--- src/rtl/am_error_monitor_if.sv ---
// Operand stream into the error monitor: valid/ready handshake carrying one
// operand pair per transfer.
interface am_error_monitor_if #(
  parameter int W = 8
);
  logic         in_valid;
  logic         in_ready;
  logic [W-1:0] in_a;
  logic [W-1:0] in_b;

  modport master (output in_valid, output in_a, output in_b, input  in_ready);
  modport slave  (input  in_valid, input  in_a, input  in_b, output in_ready);
endinterface

--- src/rtl/am_error_monitor.sv ---
// Characterisation harness for an 8x8 approximate multiplier: registers the
// operands, compares the returned product with the exact one, accumulates stats.
module am_error_monitor #(
  parameter int W     = 8,
  parameter int CNT_W = 16,
  parameter int ACC_W = 40
) (
  input  logic               clk,
  input  logic               rst_n,
  input  logic               start,
  input  logic [CNT_W-1:0]   num_samples,
  am_error_monitor_if.slave  s_if,
  output logic [W-1:0]       mul_a,
  output logic [W-1:0]       mul_b,
  input  logic [2*W-1:0]     mul_p,
  output logic               busy,
  output logic               done,
  output logic [CNT_W-1:0]   sample_count,
  output logic [CNT_W-1:0]   err_count,
  output logic [2*W-1:0]     max_ed,
  output logic [ACC_W-1:0]   sum_ed,
  output logic [ACC_W-1:0]   bias_sum
);
  localparam logic [0:0] IDLE = 1'b0;
  localparam logic [0:0] RUN  = 1'b1;
  localparam int         PW   = 2 * W;

  logic [0:0]       state_q, state_d;
  logic [CNT_W-1:0] limit_q, limit_d, acc_cnt_q, acc_cnt_d;
  logic [W-1:0]     mul_a_q, mul_a_d, mul_b_q, mul_b_d;
  logic [1:0]       vld_pipe_q, vld_pipe_d;
  logic [PW-1:0]    p_apx_q, p_apx_d, p_ex_q, p_ex_d;
  logic             done_q, done_d;
  logic [CNT_W-1:0] sc_q, sc_d, ec_q, ec_d;
  logic [PW-1:0]    max_q, max_d;
  logic [ACC_W-1:0] sum_q, sum_d, bias_q, bias_d;

  logic             ready, accept, last;
  logic [PW-1:0]    ed;
  logic [PW:0]      delta;
  logic [ACC_W:0]   sum_wide, bias_wide;
  logic [ACC_W-1:0] sum_sat, bias_sat;

  assign ready  = (state_q == RUN) && (acc_cnt_q < limit_q);
  assign accept = s_if.in_valid & ready;
  assign last   = vld_pipe_q[1] && ((sc_q + CNT_W'(1)) == limit_q);

  assign ed    = (p_ex_q >= p_apx_q) ? (p_ex_q - p_apx_q) : (p_apx_q - p_ex_q);
  assign delta = {1'b0, p_apx_q} - {1'b0, p_ex_q};

  // One extra bit of headroom exposes the carry / signed overflow to clamp on.
  assign sum_wide  = {1'b0, sum_q} + {{(ACC_W+1-PW){1'b0}}, ed};
  assign bias_wide = {bias_q[ACC_W-1], bias_q} + {{(ACC_W-PW){delta[PW]}}, delta};

  always_comb begin
    sum_sat = sum_wide[ACC_W] ? {ACC_W{1'b1}} : sum_wide[ACC_W-1:0];
    if (bias_wide[ACC_W] != bias_wide[ACC_W-1])
      bias_sat = bias_wide[ACC_W] ? {1'b1, {(ACC_W-1){1'b0}}} : {1'b0, {(ACC_W-1){1'b1}}};
    else
      bias_sat = bias_wide[ACC_W-1:0];
  end

  always_comb begin
    state_d    = state_q;
    limit_d    = limit_q;
    acc_cnt_d  = acc_cnt_q;
    mul_a_d    = mul_a_q;
    mul_b_d    = mul_b_q;
    vld_pipe_d = {vld_pipe_q[0], accept};
    p_apx_d    = mul_p;
    p_ex_d     = PW'(mul_a_q) * PW'(mul_b_q);
    done_d     = 1'b0;
    sc_d       = sc_q;
    ec_d       = ec_q;
    max_d      = max_q;
    sum_d      = sum_q;
    bias_d     = bias_q;

    if (accept) begin
      mul_a_d   = s_if.in_a;
      mul_b_d   = s_if.in_b;
      acc_cnt_d = acc_cnt_q + CNT_W'(1);
    end

    if (vld_pipe_q[1]) begin
      sc_d = sc_q + CNT_W'(1);
      if (ed != '0) ec_d = ec_q + CNT_W'(1);
      if (ed > max_q) max_d = ed;
      sum_d  = sum_sat;
      bias_d = bias_sat;
    end

    case (state_q)
      IDLE: begin
        // done_q high means this is the completion cycle; start is dropped then.
        if (start && !done_q) begin
          sc_d   = '0;
          ec_d   = '0;
          max_d  = '0;
          sum_d  = '0;
          bias_d = '0;
          if (num_samples != '0) begin
            limit_d   = num_samples;
            acc_cnt_d = '0;
            state_d   = RUN;
          end else begin
            done_d = 1'b1;
          end
        end
      end
      default: begin
        if (last) begin
          done_d  = 1'b1;
          state_d = IDLE;
        end
      end
    endcase
  end

  always_ff @(posedge clk) begin
    if (!rst_n) begin
      state_q    <= IDLE;
      limit_q    <= '0;
      acc_cnt_q  <= '0;
      mul_a_q    <= '0;
      mul_b_q    <= '0;
      vld_pipe_q <= '0;
      p_apx_q    <= '0;
      p_ex_q     <= '0;
      done_q     <= 1'b0;
      sc_q       <= '0;
      ec_q       <= '0;
      max_q      <= '0;
      sum_q      <= '0;
      bias_q     <= '0;
    end else begin
      state_q    <= state_d;
      limit_q    <= limit_d;
      acc_cnt_q  <= acc_cnt_d;
      mul_a_q    <= mul_a_d;
      mul_b_q    <= mul_b_d;
      vld_pipe_q <= vld_pipe_d;
      p_apx_q    <= p_apx_d;
      p_ex_q     <= p_ex_d;
      done_q     <= done_d;
      sc_q       <= sc_d;
      ec_q       <= ec_d;
      max_q      <= max_d;
      sum_q      <= sum_d;
      bias_q     <= bias_d;
    end
  end

  assign s_if.in_ready = ready;
  assign mul_a         = mul_a_q;
  assign mul_b         = mul_b_q;
  assign busy          = (state_q == RUN);
  assign done          = done_q;
  assign sample_count  = sc_q;
  assign err_count     = ec_q;
  assign max_ed        = max_q;
  assign sum_ed        = sum_q;
  assign bias_sum      = bias_q;
endmodule

--- src/flat_wrapper.sv ---
// flat-port wrapper written by rule: the top's interface ports become plain ports
module am_error_monitor_flat 
#(
  parameter int W     = 8,
  parameter int CNT_W = 16,
  parameter int ACC_W = 40
)
  (clk, rst_n, start, num_samples, mul_a, mul_b, mul_p, busy, done, sample_count, err_count, max_ed, sum_ed, bias_sum, s_if_in_valid, s_if_in_a, s_if_in_b, s_if_in_ready);
  am_error_monitor_if #(.W(W)) s_if_i ();
  input  logic clk;
  input  logic rst_n;
  input  logic start;
  input  logic [CNT_W-1:0] num_samples;
  output logic [W-1:0] mul_a;
  output logic [W-1:0] mul_b;
  input  logic [2*W-1:0] mul_p;
  output logic busy;
  output logic done;
  output logic [CNT_W-1:0] sample_count;
  output logic [CNT_W-1:0] err_count;
  output logic [2*W-1:0] max_ed;
  output logic [ACC_W-1:0] sum_ed;
  output logic [ACC_W-1:0] bias_sum;
  input wire logic [$bits(s_if_i.in_valid)-1:0] s_if_in_valid;
  input wire logic [$bits(s_if_i.in_a)-1:0] s_if_in_a;
  input wire logic [$bits(s_if_i.in_b)-1:0] s_if_in_b;
  output wire logic [$bits(s_if_i.in_ready)-1:0] s_if_in_ready;
  assign s_if_i.in_valid = s_if_in_valid;
  assign s_if_i.in_a = s_if_in_a;
  assign s_if_i.in_b = s_if_in_b;
  assign s_if_in_ready = s_if_i.in_ready;
  am_error_monitor #(.W(W), .CNT_W(CNT_W), .ACC_W(ACC_W)) u_core (.clk(clk), .rst_n(rst_n), .start(start), .num_samples(num_samples), .s_if(s_if_i), .mul_a(mul_a), .mul_b(mul_b), .mul_p(mul_p), .busy(busy), .done(done), .sample_count(sample_count), .err_count(err_count), .max_ed(max_ed), .sum_ed(sum_ed), .bias_sum(bias_sum));
endmodule
--- config.mk ---
export PLATFORM = asap7
export DESIGN_NAME = am_error_monitor_flat
export DESIGN_NICKNAME = d
export VERILOG_FILES = /design/src/rtl/am_error_monitor_if.sv /design/src/rtl/am_error_monitor.sv /design/src/flat_wrapper.sv
export SDC_FILE = /design/constraint.sdc
export NUM_CORES = 1
export LEC_CHECK = 0
export ABC_CLOCK_PERIOD_IN_PS = 1050
export CORE_ASPECT_RATIO = 0.8
export CORE_MARGIN = 3
export CORE_UTILIZATION = 35
export CORNER = TC
export CTS_CLUSTER_SIZE = 16
export DETAILED_ROUTE_END_ITERATION = 7
export DONT_BUFFER_PORTS = 1
export PLACE_DENSITY = 0.58
export SETUP_SLACK_MARGIN = 5.0
export SYNTH_ARGS = -nofsm -noshare
export SYNTH_HDL_FRONTEND = slang
export SYNTH_SLANG_ARGS = --single-unit
--- constraint.sdc ---
# times in ps, capacitances in fF
create_clock -name clk -period 1050 [get_ports clk]
set_input_delay 105 -clock clk [delete_from_list [all_inputs] [get_ports clk]]
set_output_delay 105 -clock clk [all_outputs]
set_load 10 [all_outputs]
--- asap7_excerpts/config.mk ---
# Some lines of asap7/config.mk
# The design's config.mk overrides what is set with ?=.
export DONT_USE_CELLS          = *x1p*_ASAP7* *xp*_ASAP7*
export DONT_USE_CELLS          += SDF* ICG*
export PLACE_DENSITY ?= 0.60
export MIN_ROUTING_LAYER       ?= M2
export MIN_CLK_ROUTING_LAYER   ?= M4
export MAX_ROUTING_LAYER       ?= M7
--- asap7_excerpts/tech.lef ---
# Some lines of asap7/lef/asap7_tech_1x_201209.lef
LAYER M2
  TYPE ROUTING ;
  DIRECTION HORIZONTAL ;
  WIDTH 0.018 ;
  PITCH 0.045 0.036 ;
END M2
LAYER M3
  TYPE ROUTING ;
  DIRECTION VERTICAL ;
  PITCH 0.036 ;
  WIDTH 0.018 ;
END M3
LAYER M4
  TYPE ROUTING ;
  DIRECTION HORIZONTAL ;
  PITCH 0.048 ;
  WIDTH 0.024 ;
END M4
LAYER M5
  TYPE ROUTING ;
  DIRECTION VERTICAL ;
  PITCH 0.048 ;
  WIDTH 0.024 ;
END M5
LAYER M6
  TYPE ROUTING ;
  DIRECTION HORIZONTAL ;
  PITCH 0.064 ;
  WIDTH 0.032 ;
END M6
LAYER M7
  TYPE ROUTING ;
  DIRECTION VERTICAL ;
  PITCH 0.064 ;
  WIDTH 0.032 ;
  TYPE ROUTING ;
  DIRECTION VERTICAL ;
END M7
# Some lines of asap7/lef/asap7sc7p5t_28_R_1x_220121a.lef
SITE asap7sc7p5t
  CLASS CORE ;
  SIZE 0.054 BY 0.270 ;
END asap7sc7p5t
--- asap7_excerpts/setRC.tcl ---
# Some lines of asap7/setRC.tcl
# kohm/um and fF/um, for estimates until the routed wires are extracted.
set_layer_rc -layer M2 -resistance 4.62311E-02 -capacitance 1.84542E-01
set_layer_rc -layer M3 -resistance 3.63251E-02 -capacitance 1.53955E-01
set_layer_rc -layer M4 -resistance 2.03083E-02 -capacitance 1.89434E-01
set_layer_rc -layer M5 -resistance 1.93005E-02 -capacitance 1.71593E-01
set_layer_rc -layer M6 -resistance 1.18619E-02 -capacitance 1.76146E-01
set_layer_rc -layer M7 -resistance 1.25311E-02 -capacitance 1.47030E-01
set_wire_rc -signal -resistance 3.23151E-02 -capacitance 1.73323E-01
set_wire_rc -clock -resistance 5.13971E-02 -capacitance 1.44549E-01
--- asap7_excerpts/cells.lib ---
/* An excerpt, not the whole library; the values are those that the flow read. It holds, for a
   selection of cell families, the type with the most instances after synthesis of run 1. It also
   covers part of the worst setup path after layout of run 1. Some of that path's arcs have their
   delay table, with only the index points near the path's slews and loads. Of an arc's conditions,
   only those that set its delay on the path are kept. Units and nominal conditions, the same in
   each file, are given once. Other cells, attributes and tables are omitted. */
/* asap7/lib/NLDM/asap7sc7p5t_AO_RVT_TT_nldm_211120.lib.gz */
library (asap7sc7p5t_AO_RVT_TT_nldm_211120) {
  delay_model : table_lookup;
  capacitive_load_unit (1,ff);
  leakage_power_unit : "1pW";
  time_unit : "1ps";
  voltage_unit : "1V";
  nom_temperature : 25;
  nom_voltage : 0.7;
  operating_conditions (PVT_0P7V_25C) {
    process : 1;
    temperature : 25;
    voltage : 0.7;
  }
  lu_table_template (delay_template_7x7_x1) {
    variable_1 : input_net_transition;
    variable_2 : total_output_net_capacitance;
  }
  cell (AO221x1_ASAP7_75t_R) {
    area : 0.1458;
    pin (Y) {
      direction : output;
      function : "(A1 * A2) + (B1 * B2) + (C)";
      timing () {
        related_pin : "C";
        timing_sense : positive_unate;
        timing_type : combinational;
        when : "(A1 * !A2 * B1 * !B2)";
        cell_fall (delay_template_7x7_x1) {
          index_1 ("10, 20, 40");
          index_2 ("0.72, 1.44, 2.88");
          values ( \
            "30.5744, 34.1732, 40.1273", \
            "33.0316, 36.6469, 42.5917", \
            "37.7708, 41.3825, 47.3508" \
          );
        }
      }
    }
    pin (A1) {
      direction : input;
      capacitance : 0.47191;
    }
    pin (A2) {
      direction : input;
      capacitance : 0.437606;
    }
    pin (B1) {
      direction : input;
      capacitance : 0.517836;
    }
    pin (B2) {
      direction : input;
      capacitance : 0.484954;
    }
    pin (C) {
      direction : input;
      capacitance : 0.481658;
    }
  }
}
/* asap7/lib/NLDM/asap7sc7p5t_INVBUF_RVT_TT_nldm_220122.lib.gz */
library (asap7sc7p5t_INVBUF_RVT_TT_nldm_211120) {
  lu_table_template (delay_template_7x7_x1) {
    variable_1 : input_net_transition;
    variable_2 : total_output_net_capacitance;
  }
  cell (INVx1_ASAP7_75t_R) {
    area : 0.04374;
    leakage_power () {
      value : 51.1588;
    }
    pin (Y) {
      direction : output;
      function : "!A";
      timing () {
        related_pin : "A";
        timing_sense : negative_unate;
        timing_type : combinational;
        cell_rise (delay_template_7x7_x1) {
          index_1 ("20, 40, 80, 160");
          index_2 ("2.88, 5.76, 11.52");
          values ( \
            "21.1646, 32.4575, 55.0418", \
            "28.2361, 39.9619, 62.513", \
            "38.7407, 54.3196, 77.9532", \
            "53.061, 74.7708, 106.1" \
          );
        }
      }
    }
    pin (A) {
      direction : input;
      capacitance : 0.619928;
    }
  }
}
/* asap7/lib/NLDM/asap7sc7p5t_OA_RVT_TT_nldm_211120.lib.gz */
library (asap7sc7p5t_OA_RVT_TT_nldm_211120) {
  lu_table_template (delay_template_7x7_x1) {
    variable_1 : input_net_transition;
    variable_2 : total_output_net_capacitance;
  }
  cell (OA21x2_ASAP7_75t_R) {
    area : 0.10206;
    pin (Y) {
      direction : output;
      function : "(A1 * B) + (A2 * B)";
      timing () {
        related_pin : "B";
        timing_sense : positive_unate;
        timing_type : combinational;
        when : "(A1 * !A2)";
        cell_fall (delay_template_7x7_x1) {
          index_1 ("5, 10, 20");
          index_2 ("2.88, 5.76");
          values ( \
            "19.8966, 25.0504", \
            "21.695, 26.8477", \
            "25.2924, 30.4652" \
          );
        }
      }
    }
    pin (A1) {
      direction : input;
      capacitance : 0.554684;
    }
    pin (A2) {
      direction : input;
      capacitance : 0.584891;
    }
    pin (B) {
      direction : input;
      capacitance : 0.572654;
    }
  }
}
/* asap7/lib/NLDM/asap7sc7p5t_SEQ_RVT_TT_nldm_220123.lib */
library (asap7sc7p5t_SEQ_RVT_TT_nldm_220123) {
  cell (DFFHQNx1_ASAP7_75t_R) {
    area : 0.2916;
    leakage_power () {
      value : 229.737;
    }
    pin (QN) {
      direction : output;
      function : "IQN";
    }
    pin (CLK) {
      direction : input;
      capacitance : 0.474736;
    }
    pin (D) {
      direction : input;
      capacitance : 0.558822;
    }
    ff (IQN,IQNN) {
      clocked_on : "CLK";
      next_state : "!D";
    }
  }
}
/* asap7/lib/NLDM/asap7sc7p5t_SIMPLE_RVT_TT_nldm_211120.lib.gz */
library (asap7sc7p5t_SIMPLE_RVT_TT_nldm_211120) {
  lu_table_template (delay_template_7x7_x1) {
    variable_1 : input_net_transition;
    variable_2 : total_output_net_capacitance;
  }
  cell (FAx1_ASAP7_75t_R) {
    area : 0.20412;
    pin (CON) {
      direction : output;
      function : "(!A * !B) + (!A * !CI) + (!B * !CI)";
    }
    pin (SN) {
      direction : output;
      function : "(A * B * !CI) + (A * !B * CI) + (!A * B * CI) + (!A * !B * !CI)";
      timing () {
        related_pin : "CI";
        timing_sense : non_unate;
        timing_type : combinational;
        cell_fall (delay_template_7x7_x1) {
          index_1 ("20, 40");
          index_2 ("1.44, 2.88, 5.76, 11.52");
          values ( \
            "54.6979, 82.2491, 136.04, 243.568", \
            "60.9557, 88.4718, 142.082, 249.458" \
          );
        }
      }
    }
    pin (A) {
      direction : input;
      capacitance : 1.82696;
    }
    pin (B) {
      direction : input;
      capacitance : 1.99671;
    }
    pin (CI) {
      direction : input;
      capacitance : 1.49446;
    }
  }
  cell (NAND2x1_ASAP7_75t_R) {
    area : 0.08748;
    leakage_power () {
      value : 91.2355;
    }
    pin (Y) {
      direction : output;
      function : "(!A) + (!B)";
    }
    pin (A) {
      direction : input;
      capacitance : 0.990183;
    }
    pin (B) {
      direction : input;
      capacitance : 0.990331;
    }
  }
  cell (OR4x1_ASAP7_75t_R) {
    area : 0.10206;
    pin (Y) {
      direction : output;
      function : "(A) + (B) + (C) + (D)";
      timing () {
        related_pin : "A";
        timing_sense : positive_unate;
        timing_type : combinational;
        cell_fall (delay_template_7x7_x1) {
          index_1 ("10, 20, 40, 80");
          index_2 ("0.72, 1.44");
          values ( \
            "32.5444, 36.6141", \
            "34.8746, 38.9533", \
            "40.6072, 44.657", \
            "49.3428, 53.5045" \
          );
        }
      }
    }
    pin (A) {
      direction : input;
      capacitance : 0.596175;
    }
    pin (B) {
      direction : input;
      capacitance : 0.551855;
    }
    pin (C) {
      direction : input;
      capacitance : 0.547777;
    }
    pin (D) {
      direction : input;
      capacitance : 0.567232;
    }
  }
  cell (XNOR2x2_ASAP7_75t_R) {
    area : 0.16038;
    leakage_power () {
      value : 236.537;
    }
    pin (Y) {
      direction : output;
      function : "(A * B) + (!A * !B)";
    }
    pin (A) {
      direction : input;
      capacitance : 0.972655;
    }
    pin (B) {
      direction : input;
      capacitance : 0.940348;
    }
  }
}
# Yosys cells after proc, flatten, opt, wreduce, memory -nomap -nowiden
# Cells that the tools add are included.
dict set report totals {
  out_inout_bits 147
  mem_bits_ro 0
  elab_cells 70
  ff_bits 212
  memories 0
  latch_bits 0
  ram_bits 0
}
dict set report op_classes {
  n_mul 1
  shift 0
  muxes 33
  n_lt_le_gt_ge 3
  n_reduce_logical 7
  eq_ne 2
  bitwise_logic 2
  div_mod_pow 0
  add_sub_neg 8
}
# op n
set ops {}
lappend ops {{$mux 40} 9}
lappend ops {{$mux 16} 16}
lappend ops {{$add 16x1->16 const B} 3}
lappend ops {{$add 40x16->41} 1}
lappend ops {{$add 40x17->41} 1}
lappend ops {{$reduce_bool 16->1} 2}
lappend ops {{$sub 16x16->16} 2}
lappend ops {{$sub 16x16->17} 1}
lappend ops {{$eq 16x16->1} 1}
lappend ops {{$ge 16x16->1} 1}
lappend ops {{$gt 16x16->1} 1}
lappend ops {{$lt 16x16->1} 1}
lappend ops {{$mul 8x8->16} 1}
lappend ops {{$mux 1} 8}
lappend ops {{$logic_and 1x1->1} 3}
lappend ops {{$reduce_and 3->1} 1}
lappend ops {{$and 1x1->1} 1}
lappend ops {{$logic_not 1->1} 1}
lappend ops {{$ne 1x1->1} 1}
lappend ops {{$not 1->1} 1}

# Longest topological paths before layout
# Gate-level depths: netlist of run 1.
dict set report logic_depth {
  ltp_word 7
  depth_mapped 26
  ltp_nobuf 23
}

# Least setup slack after synthesis of run 1
# OpenSTA, ideal clock, no wires.
dict set report synth_timing {
  path_kind {reg-to-reg}
  startpoint {register u_core.p_apx_q[1]}
  endpoint {register u_core.bias_q[9] (netlist: u_core.bias_sum[9])}
  stages_incl_launch_ff 25
  period_less_slack_ps 877.7
  required_time_ps 1043.0
  setup_ps 7.0
  path_buffers 4
  setup_slack_ps 172.3
  arrival_ps 870.7
  cell_sequence {DFFHQNx1 > INVx1 > FAx1 > INVx1 > MAJx2 > OA211x2 > BUFx2 > OAI21x1 > AND3x1 > INVx1 > BUFx2 > AO22x1 > OR4x1 > AO22x1 > AO21x1 > OA22x2 > AO21x1 > NAND2x1 > FAx1 > NOR2x1 > OR2x2 > BUFx2 > BUFx2 > AO21x1 > OA211x2}
}
dict set report synth_between {
  elab_chain_len 7
}
# item line
set synth_rtl {}
lappend synth_rtl {{from (decl)} am_error_monitor.sv:32} ;# logic [PW-1:0] p_apx_q, p_apx_d, p_ex_q, p_ex_d;
lappend synth_rtl {{from (signal assigned)} am_error_monitor.sv:143} ;# p_apx_q <= p_apx_d;
lappend synth_rtl {{$sub 16x16->17 *} am_error_monitor.sv:49} ;# assign delta = {1'b0, p_apx_q} - {1'b0, p_ex_q};
lappend synth_rtl {{$add 40x17->41 *} am_error_monitor.sv:53} ;# assign bias_wide = {bias_q[ACC_W-1], bias_q} + {{(ACC_W-PW){delta[PW]}}, delta};
lappend synth_rtl {{$mux 40 / $ne 1x1->1 (equally long branches)} {am_error_monitor.sv:58, am_error_monitor.sv:57}}
lappend synth_rtl {{$mux 40 *} am_error_monitor.sv:57} ;# if (bias_wide[ACC_W] != bias_wide[ACC_W-1])
lappend synth_rtl {{$mux 40 *} am_error_monitor.sv:85} ;# if (vld_pipe_q[1]) begin
lappend synth_rtl {{$mux 40} am_error_monitor.sv:96} ;# if (start && !done_q) begin
lappend synth_rtl {{$mux 40 *} am_error_monitor.sv:93} ;# case (state_q)
lappend synth_rtl {{to (signal assigned)} am_error_monitor.sv:150} ;# bias_q <= bias_d;
lappend synth_rtl {{to (decl)} am_error_monitor.sv:36} ;# logic [ACC_W-1:0] sum_q, sum_d, bias_q, bias_d;
# Mark *: on every way between the ends. The rest lies on a longest branch, timed or not.
# A chain may end at the register's enable or synchronous reset.

# Worst setup path after layout of run 1
dict set report layout_timing {
  startpoint {register u_core.p_apx_q[1]}
  endpoint {register u_core.bias_q[36] (netlist: u_core.bias_sum[36])}
}
# Same word-level chain as after synthesis.

# The excerpt's cells in the synthesized netlist of run 1
# cell n area_um2
set synth_cell_usage {}
lappend synth_cell_usage {INVx1 292 12.772}
lappend synth_cell_usage {DFFHQNx1 212 61.819}
lappend synth_cell_usage {XNOR2x2 166 26.623}
lappend synth_cell_usage {NAND2x1 148 12.947}
lappend synth_cell_usage {OA21x2 70 7.144}
lappend synth_cell_usage {OR4x1 56 5.715}
lappend synth_cell_usage {FAx1 43 8.777}
lappend synth_cell_usage {AO221x1 17 2.479}
lappend synth_cell_usage {{other types (38)} 1254 132.736}
lappend synth_cell_usage {{all cells} 2258 271.013}

# Cell delays on the worst setup path of the routed design of run 1
# Extracted parasitics: loads include the wires, and delays are computed at the effective capacitance, not at the whole load.
dict set report layout_path_start {
  path_kind {reg-to-reg}
  launch_clock_arrival_ps 87.3
}
# cell pins edges input_wire_delay_ps input_transition_ps fanout load_cap_fF cell_delay_ps
set layout_arcs {}
lappend layout_arcs {DFFHQNx1 {CLK -> QN} {rise -> fall} 0.0 13.7 6 6.38 76.3}
lappend layout_arcs {INVx1 {A -> Y} {fall -> rise} 0.4 58.9 2 3.21 34.7}
lappend layout_arcs {FAx1 {B -> CON} {rise -> fall} 0.3 42.1 1 0.85 27.4}
lappend layout_arcs {INVx1 {A -> Y} {fall -> rise} 0.1 30.3 4 3.87 28.7}
lappend layout_arcs {MAJx2 {C -> Y} {rise -> rise} 0.3 40.4 2 1.39 31.1}
lappend layout_arcs {OA211x2 {A2 -> Y} {rise -> rise} 0.1 13.5 8 8.06 43.0}
lappend layout_arcs {OAI21x1 {A1 -> Y} {rise -> fall} 2.0 45.2 2 1.95 18.5}
lappend layout_arcs {AND3x1 {A -> Y} {fall -> fall} 0.2 27.3 6 6.00 37.1}
lappend layout_arcs {BUFx3 {A -> Y} {fall -> fall} 2.4 47.4 39 33.96 53.5}
lappend layout_arcs {OR5x1 {E -> Y} {fall -> fall} 8.5 97.4 1 0.85 58.6}
lappend layout_arcs {OA21x2 {B -> Y} {fall -> fall} 0.1 17.8 5 3.91 26.2}
lappend layout_arcs {OR4x1 {A -> Y} {fall -> fall} 0.2 21.0 1 0.61 34.5}
lappend layout_arcs {AO221x1 {C -> Y} {fall -> fall} 0.0 13.0 3 2.23 38.0}
lappend layout_arcs {AO21x1 {A2 -> Y} {fall -> fall} 0.3 22.9 3 2.45 30.5}
lappend layout_arcs {OA22x2 {B2 -> Y} {fall -> fall} 0.5 21.9 1 0.73 29.5}
lappend layout_arcs {AO21x1 {B -> Y} {fall -> fall} 0.1 11.0 1 1.06 23.7}
lappend layout_arcs {NAND2x1 {A -> Y} {fall -> rise} 0.1 13.7 1 1.61 17.1}
lappend layout_arcs {FAx1 {CI -> SN} {rise -> fall} 0.2 21.3 5 4.87 118.8}
lappend layout_arcs {XOR2x2 {A -> Y} {fall -> rise} 0.2 144.0 34 26.04 106.8}
lappend layout_arcs {AND3x1 {A -> Y} {rise -> rise} 0.9 128.3 2 1.11 45.2}
lappend layout_arcs {AO32x1 {A3 -> Y} {rise -> rise} 0.1 18.3 1 0.65 25.1}
lappend layout_arcs {OR3x1 {C -> Y} {rise -> rise} 0.0 17.0 1 0.70 18.1}
dict set report layout_capture {
  arrival_ps 1026.6
  required_time_ps 1124.9
  setup_slack_ps 98.3
}

==> flow_summary.json, run 1 <==
{
  "gp_congestion": 0.5674,
  "r2r-start": "u_core.p_apx_q[1]$_SDFF_PN0_",
  "synth_compound_area_share_pct": 24.94,
  "grt_pass1_vias": 17610,
  "synthDistinctLibCells": 46,
  "wl_per_cell_um": 2.950,
  "holdWs_ps": 19.39,
  "fin_crit_ps": 951.7,
  "post-dp-hpwl_um": 5636,
  "worstHoldEndpoint": "u_core.p_apx_q[9]$_SDFF_PN0_",
  "synth_area_leaders": "DFFHQNx1, XNOR2x2, OA211x2, NAND2x1, INVx1",
  "clock_tree.root_cell": "BUFx8",
  "slew_headroom_pct": -12.63,
  "drc": 0,
  "start_util_pct": 35.52,
  "core-area_um2": 762.9,
  "reg2reg_slack_ps": 98,
  "numCtsBuffers": 17,
  "fin_worst_skew_ps": 10.30,
  "p_sw_mw": 0.2361,
  "tightest_slew_ps": 360.4,
  "rsz0062_at_grt": "false",
  "drt-total-wl_um": 7066,
  "dieHeight_um": 30.89,
  "worstSetupPathType": "reg -> reg",
  "cts_hold_buf": 0,
  "required_ps": 1125,
  "power_frac_seq_pct": 37.4,
  "post_cts_resized": 0,
  "pin_count": 199,
  "via_per_inst": 8.362,
  "r2r_cells": 21,
  "arrival_ps": 1027,
  "cap_viol_max_count": 0,
  "switching_share_pct": 33.90,
  "fin_util_pct": 36.04,
  "synth_top_area_share_pct": 22.81,
  "cts_setup_buffers": 0,
  "fmax_ghz": 1.051,
  "synth_ff_type": "DFFHQNx1",
  "synth_fa_ha_area_share_pct": 5.611,
  "final_layout_size_suffix_gt1_share_pct": 32.72,
  "hp-start": "mul_p[9]",
  "endpoint_kind": "register",
  "r2r_end": "u_core.bias_sum[36]$_SDFF_PN0_",
  "synth_common_cells": "INVx1, DFFHQNx1, XNOR2x2, NAND2x1, OA211x2",
  "yosys.area.top_type": "DFFHQNx1",
  "violations": "slew limit",
  "drv_slew": 62,
  "dr.pass1.iters": 4,
  "syn_inst": 2258,
  "place_inst": 2370,
  "combPwrFrac_pct": 33.7,
  "finalHoldViolations": 0,
  "start_kind": "register",
  "drtIter0Drc": 591,
  "crit_fanout": 39,
  "grt_use_total_pct": 6.999,
  "yosysSeqAreaShare_pct": 22.81,
  "final_cells": 2395,
  "min_path_cells": 1,
  "portBuffers": 0,
  "p_leak_nw": 249.2,
  "cts_buffer_depth": 3,
  "ys_warn_count": 1,
  "synth_comb_area_leader": "simple AND/OR/NAND/NOR gates",
  "final_nets": 2256,
  "setup_viol": 0,
  "ys_ff_latch": 212,
  "p_int_mw": 0.4601,
  "vdd.ir_drop.worst_mv": 1.166,
  "final_antenna_net_count": 0,
  "status": "complete, but fails checks",
  "synth-xor-area-share_pct": 11.55,
  "rows": 91,
  "crit_start": "u_core.p_apx_q[1]$_SDFF_PN0_",
  "mappedNetlistArea_um2": 271.0,
  "syn_area_per_cell_um2": 0.1200,
  "antenna_cells": 0,
  "via_count": 20030,
  "dp_slack_ps": 98.13,
  "die-area_um2": 1146,
  "async_flop_share_pct": 0,
  "h-tree-depth": 1,
  "clk_pin_slew_ps": 16,
  "area_delta_synth_final_pct": 1.447,
  "grt.overflow.total": 0,
  "clkLatencyLatePin_ps": 90,
  "grt_pass1_wl_um": 10370,
  "tritoncts": "done",
  "grt_max_degree": 107,
  "finalCritPeriodShare_pct": 90.63,
  "hold_class": "in -> reg",
  "synthesis.nets": 2353,
  "synth.most_common_cell": "INVx1",
  "clkSinkCount": 212,
  "powerDensity_nw_per_um2": 2533,
  "setup_tns_ps": 0,
  "layout_setup_ws_ps": 98.33,
  "die_w_um": 37.11,
  "p_clk_share_pct": 28.9,
  "synthSimpleGateAreaFrac_pct": 27.00
}
power groups by stage:
stage / logic [mW] / clock network, mW / registers, mW
floorplan: 0.223 / 0 / 0.260
global placement: 0.232 / 0 / 0.268
finish: 0.234 / 0.201 / 0.261
detailed placement: 0.233 / 0 / 0.268
CTS: 0.234 / 0.205 / 0.261
global route: 0.245 / 0.213 / 0.261
worst max-delay path by stage:
stage                                           endpoint  slack (ps)  cells past startpoint
after floorplan            u_core.bias_sum[9]$_SDFF_PN0_         172                     24
after global placement    u_core.bias_sum[36]$_SDFF_PN0_         113                     21
after detailed placement  u_core.bias_sum[36]$_SDFF_PN0_          98                     21
after CTS                 u_core.bias_sum[36]$_SDFF_PN0_          96                     21
after global routing      u_core.bias_sum[21]$_SDFF_PN0_          63                     21
final                     u_core.bias_sum[36]$_SDFF_PN0_          98                     21
stage by stage:
step                      power [mW]  instance area, um2
after global placement        0.4999               269.0
after detailed placement      0.5015               269.0
final                         0.6964               274.9
after global routing          0.7184               274.9
after floorplan               0.4832               271.0
after CTS                     0.7003               274.9
sequential cells by signal (all words and copies together) (netlist names):
name,count
u_core.acc_cnt_q,16
u_core.bias_sum,40
u_core.busy,1
u_core.done,1
u_core.err_count,16
u_core.limit_q,16
u_core.max_ed,16
u_core.mul_a,8
u_core.mul_b,8
u_core.p_apx_q,16
u_core.p_ex_q,16
u_core.sample_count,16
u_core.sum_ed,40
u_core.vld_pipe_q,2
cell families after synthesis:
group | Yosys count
buf+inv | 413
flops | 212
fa+ha+maj | 92
xor+xnor | 195
simple gates | 794
compound gates | 552
worst max-delay path, cell delays in order, from the launching register on:
cell      delay (ps)
DFFHQNx1          76
INVx1             35
FAx1              27
INVx1             29
MAJx2             31
OA211x2           43
OAI21x1           19
AND3x1            37
BUFx3             53
OR5x1             59
OA21x2            26
OR4x1             35
AO221x1           38
AO21x1            31
OA22x2            29
AO21x1            24
NAND2x1           17
FAx1             119
XOR2x2           107
AND3x1            45
AO32x1            25
OR3x1             18
area by class of cell:
| cell class | count | area (um2) |
|---|---|---|
| multi-input combinational | 1633 | 187.3 |
| inverter | 292 | 12.79 |
| sequential | 212 | 61.83 |
| clock buffer | 22 | 5.380 |
| clock inverter | 3 | 0.5395 |
| tap | 228 | 6.648 |
| fill | 3631 | 488.0 |
| timing repair buffer | 5 | 0.4957 |
cells in the final DEF, fill, tap and decap left out, types with 56 or more instances in the layout:
cell type and count:
NAND2x1 148, AO21x1 122, INVx1 291, OA211x2 129, OR4x1 56, OR2x2 59, OR3x1 91, XNOR2x2 166
AND2x2 119, NOR2x1 123, OA21x2 70, DFFHQNx1 211, AND3x1 109
layer usage:
layer / GRT usage, % / part of all wire [%] / vias up / wire length [um]
M3: 13.02 / 44 / 1117 / 3137
M4: 3.313 / 12 / 156 / 862
M2: 16.50 / 40 / 11220 / 2846
M1: - / - / 7535 / -
M6: 0 / 0 / 0 / 0
M7: 0 / 0 / - / 0
M5: 1.304 / 3.1 / 0 / 219
Power figures use the tool's default switching activity.
==> inputs of run 2 (changes only) <==
--- a/config.mk
+++ b/config.mk
@@ -5,8 +5,8 @@
 export SDC_FILE = /design/constraint.sdc
 export NUM_CORES = 1
 export LEC_CHECK = 0
-export ABC_CLOCK_PERIOD_IN_PS = 1050
-export CORE_ASPECT_RATIO = 0.8
+export ABC_CLOCK_PERIOD_IN_PS = 1130
+export CORE_ASPECT_RATIO = 0.9
 export CORE_MARGIN = 3
 export CORE_UTILIZATION = 35
 export CORNER = TC
==> constraint.sdc (replaced) <==
# times in ps, capacitances in fF
create_clock -name clk -period 1130 [get_ports clk]
set_input_delay 113 -clock clk [delete_from_list [all_inputs] [get_ports clk]]
set_output_delay 113 -clock clk [all_outputs]
set_load 10 [all_outputs]
==> run 2 against run 1 <==
Net effect:
- the flow now finishes without violations
- wire length down 1.5%
- core utilization is 0.26 points higher
- sequential cell count stayed put
- global-route usage fell by 0.052 points
- clock power shrank 5%
- die area shrank 0.15%
- register-to-register slack improved by 78 ps
- non-clock buffer count grew 1
- cell count is 0.63% higher
- worst hold slack improved by 4.5 ps
- clock-buffer cell count increased by 2
- critical path type unchanged
- critical endpoint unchanged
- largest power group unchanged
==> flow_summary.json, run 2 (synthesis gave the netlist of run 1 again) <==
{
  "status": "finished clean",
  "final_nets": 2257,
  "grt_pass1_vias": 17430,
  "core-area_um2": 758.6,
  "drc": 0,
  "fin_crit_ps": 953.3,
  "p_sw_mw": 0.2200,
  "h-tree-depth": 1,
  "layout_common_cells": "INVx1, DFFHQNx1, XNOR2x2",
  "grt.overflow.total": 0,
  "p_clk_share_pct": 29.2,
  "numCtsBuffers": 17,
  "clk_pin_slew_ps": 19,
  "p_leak_nw": 249.6,
  "start_kind": "register",
  "p_int_mw": 0.4299,
  "pin_count": 199,
  "final_common_cell": "INVx1",
  "powerDensity_nw_per_um2": 2361,
  "regArea_um2": 61.83,
  "setup_viol": 0,
  "clkLatencyLatePin_ps": 90,
  "vdd.ir_drop.worst_mv": 1.030,
  "drv_slew": 0,
  "switching_share_pct": 33.84,
  "drt-total-wl_um": 6961,
  "wl_per_cell_um": 2.888,
  "crit_fanout": 43,
  "slew_headroom_pct": 35.98,
  "antenna_cells": 0,
  "finalCritPeriodShare_pct": 84.36,
  "arrival_ps": 1026,
  "finalHoldViolations": 0,
  "required_ps": 1203,
  "post-dp-hpwl_um": 5517,
  "setup_tns_ps": 0,
  "cts_hold_buf": 0,
  "fmax_ghz": 1.049,
  "drtIter0Drc": 510,
  "rows": 96,
  "grt_use_total_pct": 6.947,
  "tritoncts": "done",
  "start_util_pct": 35.72,
  "final_layout_size_suffix_gt1_share_pct": 32.78,
  "dieHeight_um": 32.40,
  "nFillCells": 3612,
  "multi_input_area_um2": 187.3,
  "combPwrFrac_pct": 33.5,
  "via_per_inst": 8.243,
  "dr.pass1.iters": 4,
  "grt_max_degree": 92,
  "die-area_um2": 1145,
  "tightest_slew_ps": 204.9,
  "gp_congestion": 0.5756,
  "grt_pass1_wl_um": 10180,
  "area_delta_synth_final_pct": 1.598,
  "wl_m3_um": 3242,
  "hold_class": "in -> reg",
  "rsz0062_at_grt": "false",
  "endpoint_kind": "register",
  "via_count": 19870,
  "clkSinkCount": 212,
  "cap_viol_max_count": 0,
  "route.m4.wl_um": 753,
  "worstSetupPathType": "reg -> reg",
  "cts_setup_buffers": 0,
  "portBuffers": 0,
  "post_cts_resized": 0,
  "design_power_total_mw": 0.6502,
  "power_frac_seq_pct": 37.3,
  "final_antenna_net_count": 0,
  "cts_buffer_depth": 3,
  "clock_tree.root_cell": "BUFx8",
  "wl_m2_um": 2808,
  "die_w_um": 35.33,
  "routed.top_layer": "M5",
  "fin_worst_skew_ps": 9.291
}
==> run 2: layout make-up <==
type                            count  area share, %
Multi-Input combinational cell   1633          68.01
Sequential cell                   212          22.46
Inverter                          292          4.644
Tap cell                          241          2.552
Clock buffer                       24          2.023
Timing Repair Buffer                6         0.2118
Clock inverter                      2         0.1059
==> run 2: worst max-delay path, cell delays in order, from the launching register on <==
cell and delay (ps):
DFFHQNx1 79, INVx1 32, FAx1 30, INVx1 27, MAJx2 35, OA211x2 47, OAI21x1 26, AND3x1 38
BUFx3 68, XNOR2x2 57, OR4x1 38, AO221x1 37, AO21x1 30, OA22x2 29, AO21x1 23, NAND2x1 17
FAx1 117, XOR2x2 107, AND3x1 46, AO32x1 26, OR3x1 18
==> run 2: metal layers <==
layer | vias to the layer above | global-route usage (%)
M7 | - | 0
M6 | 0 | 0
M5 | 0 | 0.9876
M4 | 176 | 2.769
M3 | 1088 | 13.64
M2 | 11060 | 16.30
M1 | 7540 | -
==> run 2: final timing paths <==
kind / to / from / depth (start not counted) / slack [ps]
setup reg to reg: u_core.bias_sum[36]$_SDFF_PN0_ / u_core.p_apx_q[1]$_SDFF_PN0_ / 20 / 177
hold reg to reg: u_core.vld_pipe_q[1]$_SDFF_PN0_ / u_core.vld_pipe_q[0]$_SDFF_PN0_ / 1 / 50
hold / removal: u_core.p_apx_q[6]$_SDFF_PN0_ / mul_p[6] / 1 / 24
setup / recovery: u_core.bias_sum[36]$_SDFF_PN0_ / u_core.p_apx_q[1]$_SDFF_PN0_ / 20 / 177
==> run 2: power groups by stage <==
stage	Clock [mW]	Combinational [mW]	Sequential [mW]
4_1_cts	0.193	0.217	0.242
3_3_place_gp	0	0.216	0.249
3_5_place_dp	0	0.217	0.249
2_1_floorplan	0	0.207	0.242
6_report	0.190	0.218	0.242
5_1_grt	0.200	0.227	0.243
==> run 2: through the flow <==
step	instances	hold slack [ps]	instance area [um2]	setup WS, ps	util, %
2_1_floorplan	2258	48.86	271.0	252.3	-
3_3_place_gp	2384	45.13	269.5	190.1	35.52
3_5_place_dp	2384	48.59	269.5	175.2	35.52
4_1_cts	2410	19.10	275.3	175.6	36.30
5_1_grt	2410	20.41	275.3	141.0	36.30
6_report	2410	23.86	275.3	176.7	36.30
==> inputs of run 3 (changes only) <==
--- a/config.mk
+++ b/config.mk
@@ -5,7 +5,8 @@
 export SDC_FILE = /design/constraint.sdc
 export NUM_CORES = 1
 export LEC_CHECK = 0
-export ABC_CLOCK_PERIOD_IN_PS = 1130
+export ABC_AREA = 1
+export ABC_CLOCK_PERIOD_IN_PS = 900
 export CORE_ASPECT_RATIO = 0.9
 export CORE_MARGIN = 3
 export CORE_UTILIZATION = 35
==> constraint.sdc (replaced) <==
# times in ps, capacitances in fF
create_clock -name clk -period 900 [get_ports clk]
set_input_delay 90 -clock clk [delete_from_list [all_inputs] [get_ports clk]]
set_output_delay 90 -clock clk [all_outputs]
set_load 10 [all_outputs]
==> run 3 against run 2 <==
Net effect:
- via count grew 0.59%
- clock-buffer cell count grew 3
- synthesized cell count up 12%
- core utilization is 0.35 points higher
- sequential cell count unchanged
- global-route usage is essentially flat
- area after synthesis grew 4.5%
- die area up 3.7%
==> flow_summary.json, run 3 <==
{
  "hold_class": "in -> reg",
  "reg2reg_slack_ps": 41,
  "power_frac_seq_pct": 35.4,
  "yosys.area.top_type": "DFFHQNx1",
  "syn_area_per_cell_um2": 0.1121,
  "start_kind": "register",
  "cpMostUsedCell": "INVx1",
  "worstSetupPathType": "reg -> reg",
  "grt_use_total_pct": 6.935,
  "dp_slack_ps": 61.13,
  "setup_viol": 0,
  "area_delta_synth_final_pct": 3.443,
  "async_flop_share_pct": 0,
  "synth_area_leaders": "DFFHQNx1, NOR2x1, AOI21x1, XOR2x2, NAND2x1",
  "vdd.ir_drop.worst_mv": 1.232,
  "setup_tns_ps": 0,
  "die-area_um2": 1187,
  "clock_tree.root_cell": "BUFx8",
  "die_w_um": 35.99,
  "final_layout_size_suffix_gt1_share_pct": 21.00,
  "endpoint_kind": "register",
  "core-area_um2": 799.7,
  "grt_pass1_wl_um": 10520,
  "cts_setup_buffers": 0,
  "worstHoldEndpoint": "u_core.p_apx_q[15]$_SDFF_PN0_",
  "start_util_pct": 35.42,
  "synth_ff_type": "DFFHQNx1",
  "slew_headroom_pct": 24.40,
  "clkLatencyLatePin_ps": 89,
  "drc": 0,
  "required_ps": 975,
  "drv_slew": 0,
  "wl_per_cell_um": 2.564,
  "crit_fanout": 45,
  "via_per_inst": 7.259,
  "switching_share_pct": 36.64,
  "fin_worst_skew_ps": 9.141,
  "powerDensity_nw_per_um2": 2909,
  "post-dp-hpwl_um": 5934,
  "ys_ff_latch": 212,
  "cp_slowest_stage_delay_ps": 72,
  "cap_viol_max_count": 0,
  "synth_common_cells": "INVx1, NOR2x1, NAND2x1, AOI21x1, DFFHQNx1",
  "dieHeight_um": 32.99,
  "stdcell_area_um2": 293.0,
  "status": "finished clean",
  "antenna_cells": 0,
  "layout_setup_ws_ps": 41.28,
  "synthesis.nets": 2622,
  "arrival_ps": 934,
  "p_leak_nw": 257.2,
  "tightest_slew_ps": 241.9,
  "numCtsBuffers": 17,
  "clk_pin_slew_ps": 14,
  "finalCritPeriodShare_pct": 95.41,
  "portBuffers": 0,
  "final_nets": 2591,
  "synth_top_area_share_pct": 21.82,
  "place_inst": 2711,
  "hp-start": "mul_p[15]",
  "p_int_mw": 0.5398,
  "grt_pass1_vias": 18300,
  "drtIter0Drc": 372,
  "finalHoldViolations": 0,
  "placed_cell_area_um2": 285.7,
  "min_path_cells": 1,
  "clkSinkCount": 212,
  "r2r_cells": 26,
  "grt.overflow.total": 0,
  "final_common_cell": "INVx1",
  "p_sw_mw": 0.3124,
  "tritoncts": "done",
  "drt-total-wl_um": 7059,
  "critPathSlowestCell": "INVx1",
  "pin_count": 199,
  "post_cts_resized": 0,
  "ys_warn_count": 1,
  "synthDistinctLibCells": 41,
  "dr.pass1.iters": 4,
  "synth.most_common_cell": "INVx1",
  "mappedNetlistArea_um2": 283.3,
  "r2r-start": "u_core.p_apx_q[0]$_SDFF_PN0_",
  "yosysSeqAreaShare_pct": 21.82,
  "h-tree-depth": 1,
  "layout_common_cells": "INVx1, NOR2x1, NAND2x1",
  "fmax_ghz": 1.165,
  "syn_inst": 2527,
  "r2r_end": "u_core.bias_sum[1]$_SDFF_PN0_",
  "rows": 99,
  "grt_max_degree": 59,
  "rsz0062_at_grt": "false",
  "final_cells": 2753,
  "combPwrFrac_pct": 35.2,
  "p_clk_share_pct": 29.3,
  "fin_crit_ps": 858.7,
  "via_count": 19980,
  "gp_congestion": 0.5960,
  "final_antenna_net_count": 0,
  "cts_buffer_depth": 3
}
==> run 3: cell types whose count changed after synthesis, moves of 106 or more <==
cell / before / now
AOI21x1: 15 / 212
INVx1: 292 / 446
NAND2x1: 148 / 264
NOR2x1: 123 / 283
OA211x2: 129 / 23
OAI21x1: 54 / 168
XNOR2x2: 166 / 22
XOR2x2: 27 / 148
==> run 3: final cells by class <==
| type | instances | area (um2) |
|---|---|---|
| Tap cell | 248 | 7.232 |
| Fill cell | 3883 | 506.6 |
| Timing Repair Buffer | 24 | 1.954 |
| Clock inverter | 1 | 0.1458 |
| Inverter | 452 | 19.95 |
| Sequential cell | 212 | 61.83 |
| Multi-Input combinational cell | 1789 | 195.8 |
| Clock buffer | 27 | 6.138 |
==> run 3: timing repair <==
item | CTS | global route
endpoints found under the hold margin | 9 | 5
hold buffers | 9 | 5
endpoints found under the setup margin | 0 | 0
==> run 3: power groups by stage <==
stage / sequential (mW) / clock (mW) / combinational, mW
2_1_floorplan: 0.304 / 0 / 0.277
3_3_place_gp: 0.310 / 0 / 0.297
3_5_place_dp: 0.311 / 0 / 0.299
4_1_cts: 0.302 / 0.255 / 0.301
5_1_grt: 0.302 / 0.264 / 0.314
6_report: 0.302 / 0.250 / 0.300
==> run 3: cell families (layout without fill, tap and decap cells) <==
family,count (synthesis),in the layout,synth area share (%)
AND/OR/NAND/NOR,873,873,29.41
flip-flops,212,212,21.82
AO/OA/AOI/OAI,692,692,26.47
buffers and inverters,526,504,9.064
XOR/XNOR,170,170,9.625
adder cells (fa/ha/maj),54,54,3.608
==> run 3: worst max path at each step <==
stage                                       from                        endpoint  slack, ps  depth (start not counted)
floorplan           u_core.p_apx_q[0]$_SDFF_PN0_  u_core.bias_sum[36]$_SDFF_PN0_        100                         28
global placement    u_core.p_apx_q[0]$_SDFF_PN0_  u_core.bias_sum[27]$_SDFF_PN0_         76                         27
detailed placement  u_core.p_apx_q[0]$_SDFF_PN0_  u_core.bias_sum[27]$_SDFF_PN0_         61                         27
CTS                 u_core.p_apx_q[0]$_SDFF_PN0_  u_core.bias_sum[36]$_SDFF_PN0_         58                         27
global route        u_core.p_apx_q[0]$_SDFF_PN0_   u_core.bias_sum[1]$_SDFF_PN0_         11                         26
finish              u_core.p_apx_q[0]$_SDFF_PN0_   u_core.bias_sum[1]$_SDFF_PN0_         41                         26
==> run 3: worst max-delay path, delay by kind of cell, from the launching register on <==
family / cells / cell delay (ps)
adder cells (fa/ha/maj): 2 / 105
flip-flops: 1 / 50
AO/OA/AOI/OAI: 3 / 78
XOR/XNOR: 2 / 100
buffers and inverters: 7 / 197
AND/OR/NAND/NOR: 12 / 273
==> run 3: per-stage QoR <==
| stage | total power [mW] | hold WS (ps) | utilization (%) |
|---|---|---|---|
| 2_1_floorplan | 0.5813 | 48.86 | - |
| 3_3_place_gp | 0.6076 | 43.42 | 35.73 |
| 3_5_place_dp | 0.6097 | 44.41 | 35.73 |
| 4_1_cts | 0.8578 | 0.06591 | 36.60 |
| 5_1_grt | 0.8802 | 1.088 | 36.64 |
| 6_report | 0.8525 | 9.060 | 36.64 |
==> run 3: metal layers <==
metal | up-vias | wire (um) | track usage, %
M7 | - | 0 | 0
M6 | 0 | 0 | 0
M5 | 2 | 286 | 1.775
M4 | 166 | 802 | 3.094
M3 | 931 | 3251 | 13.61
M2 | 10990 | 2718 | 15.26
M1 | 7893 | - | -
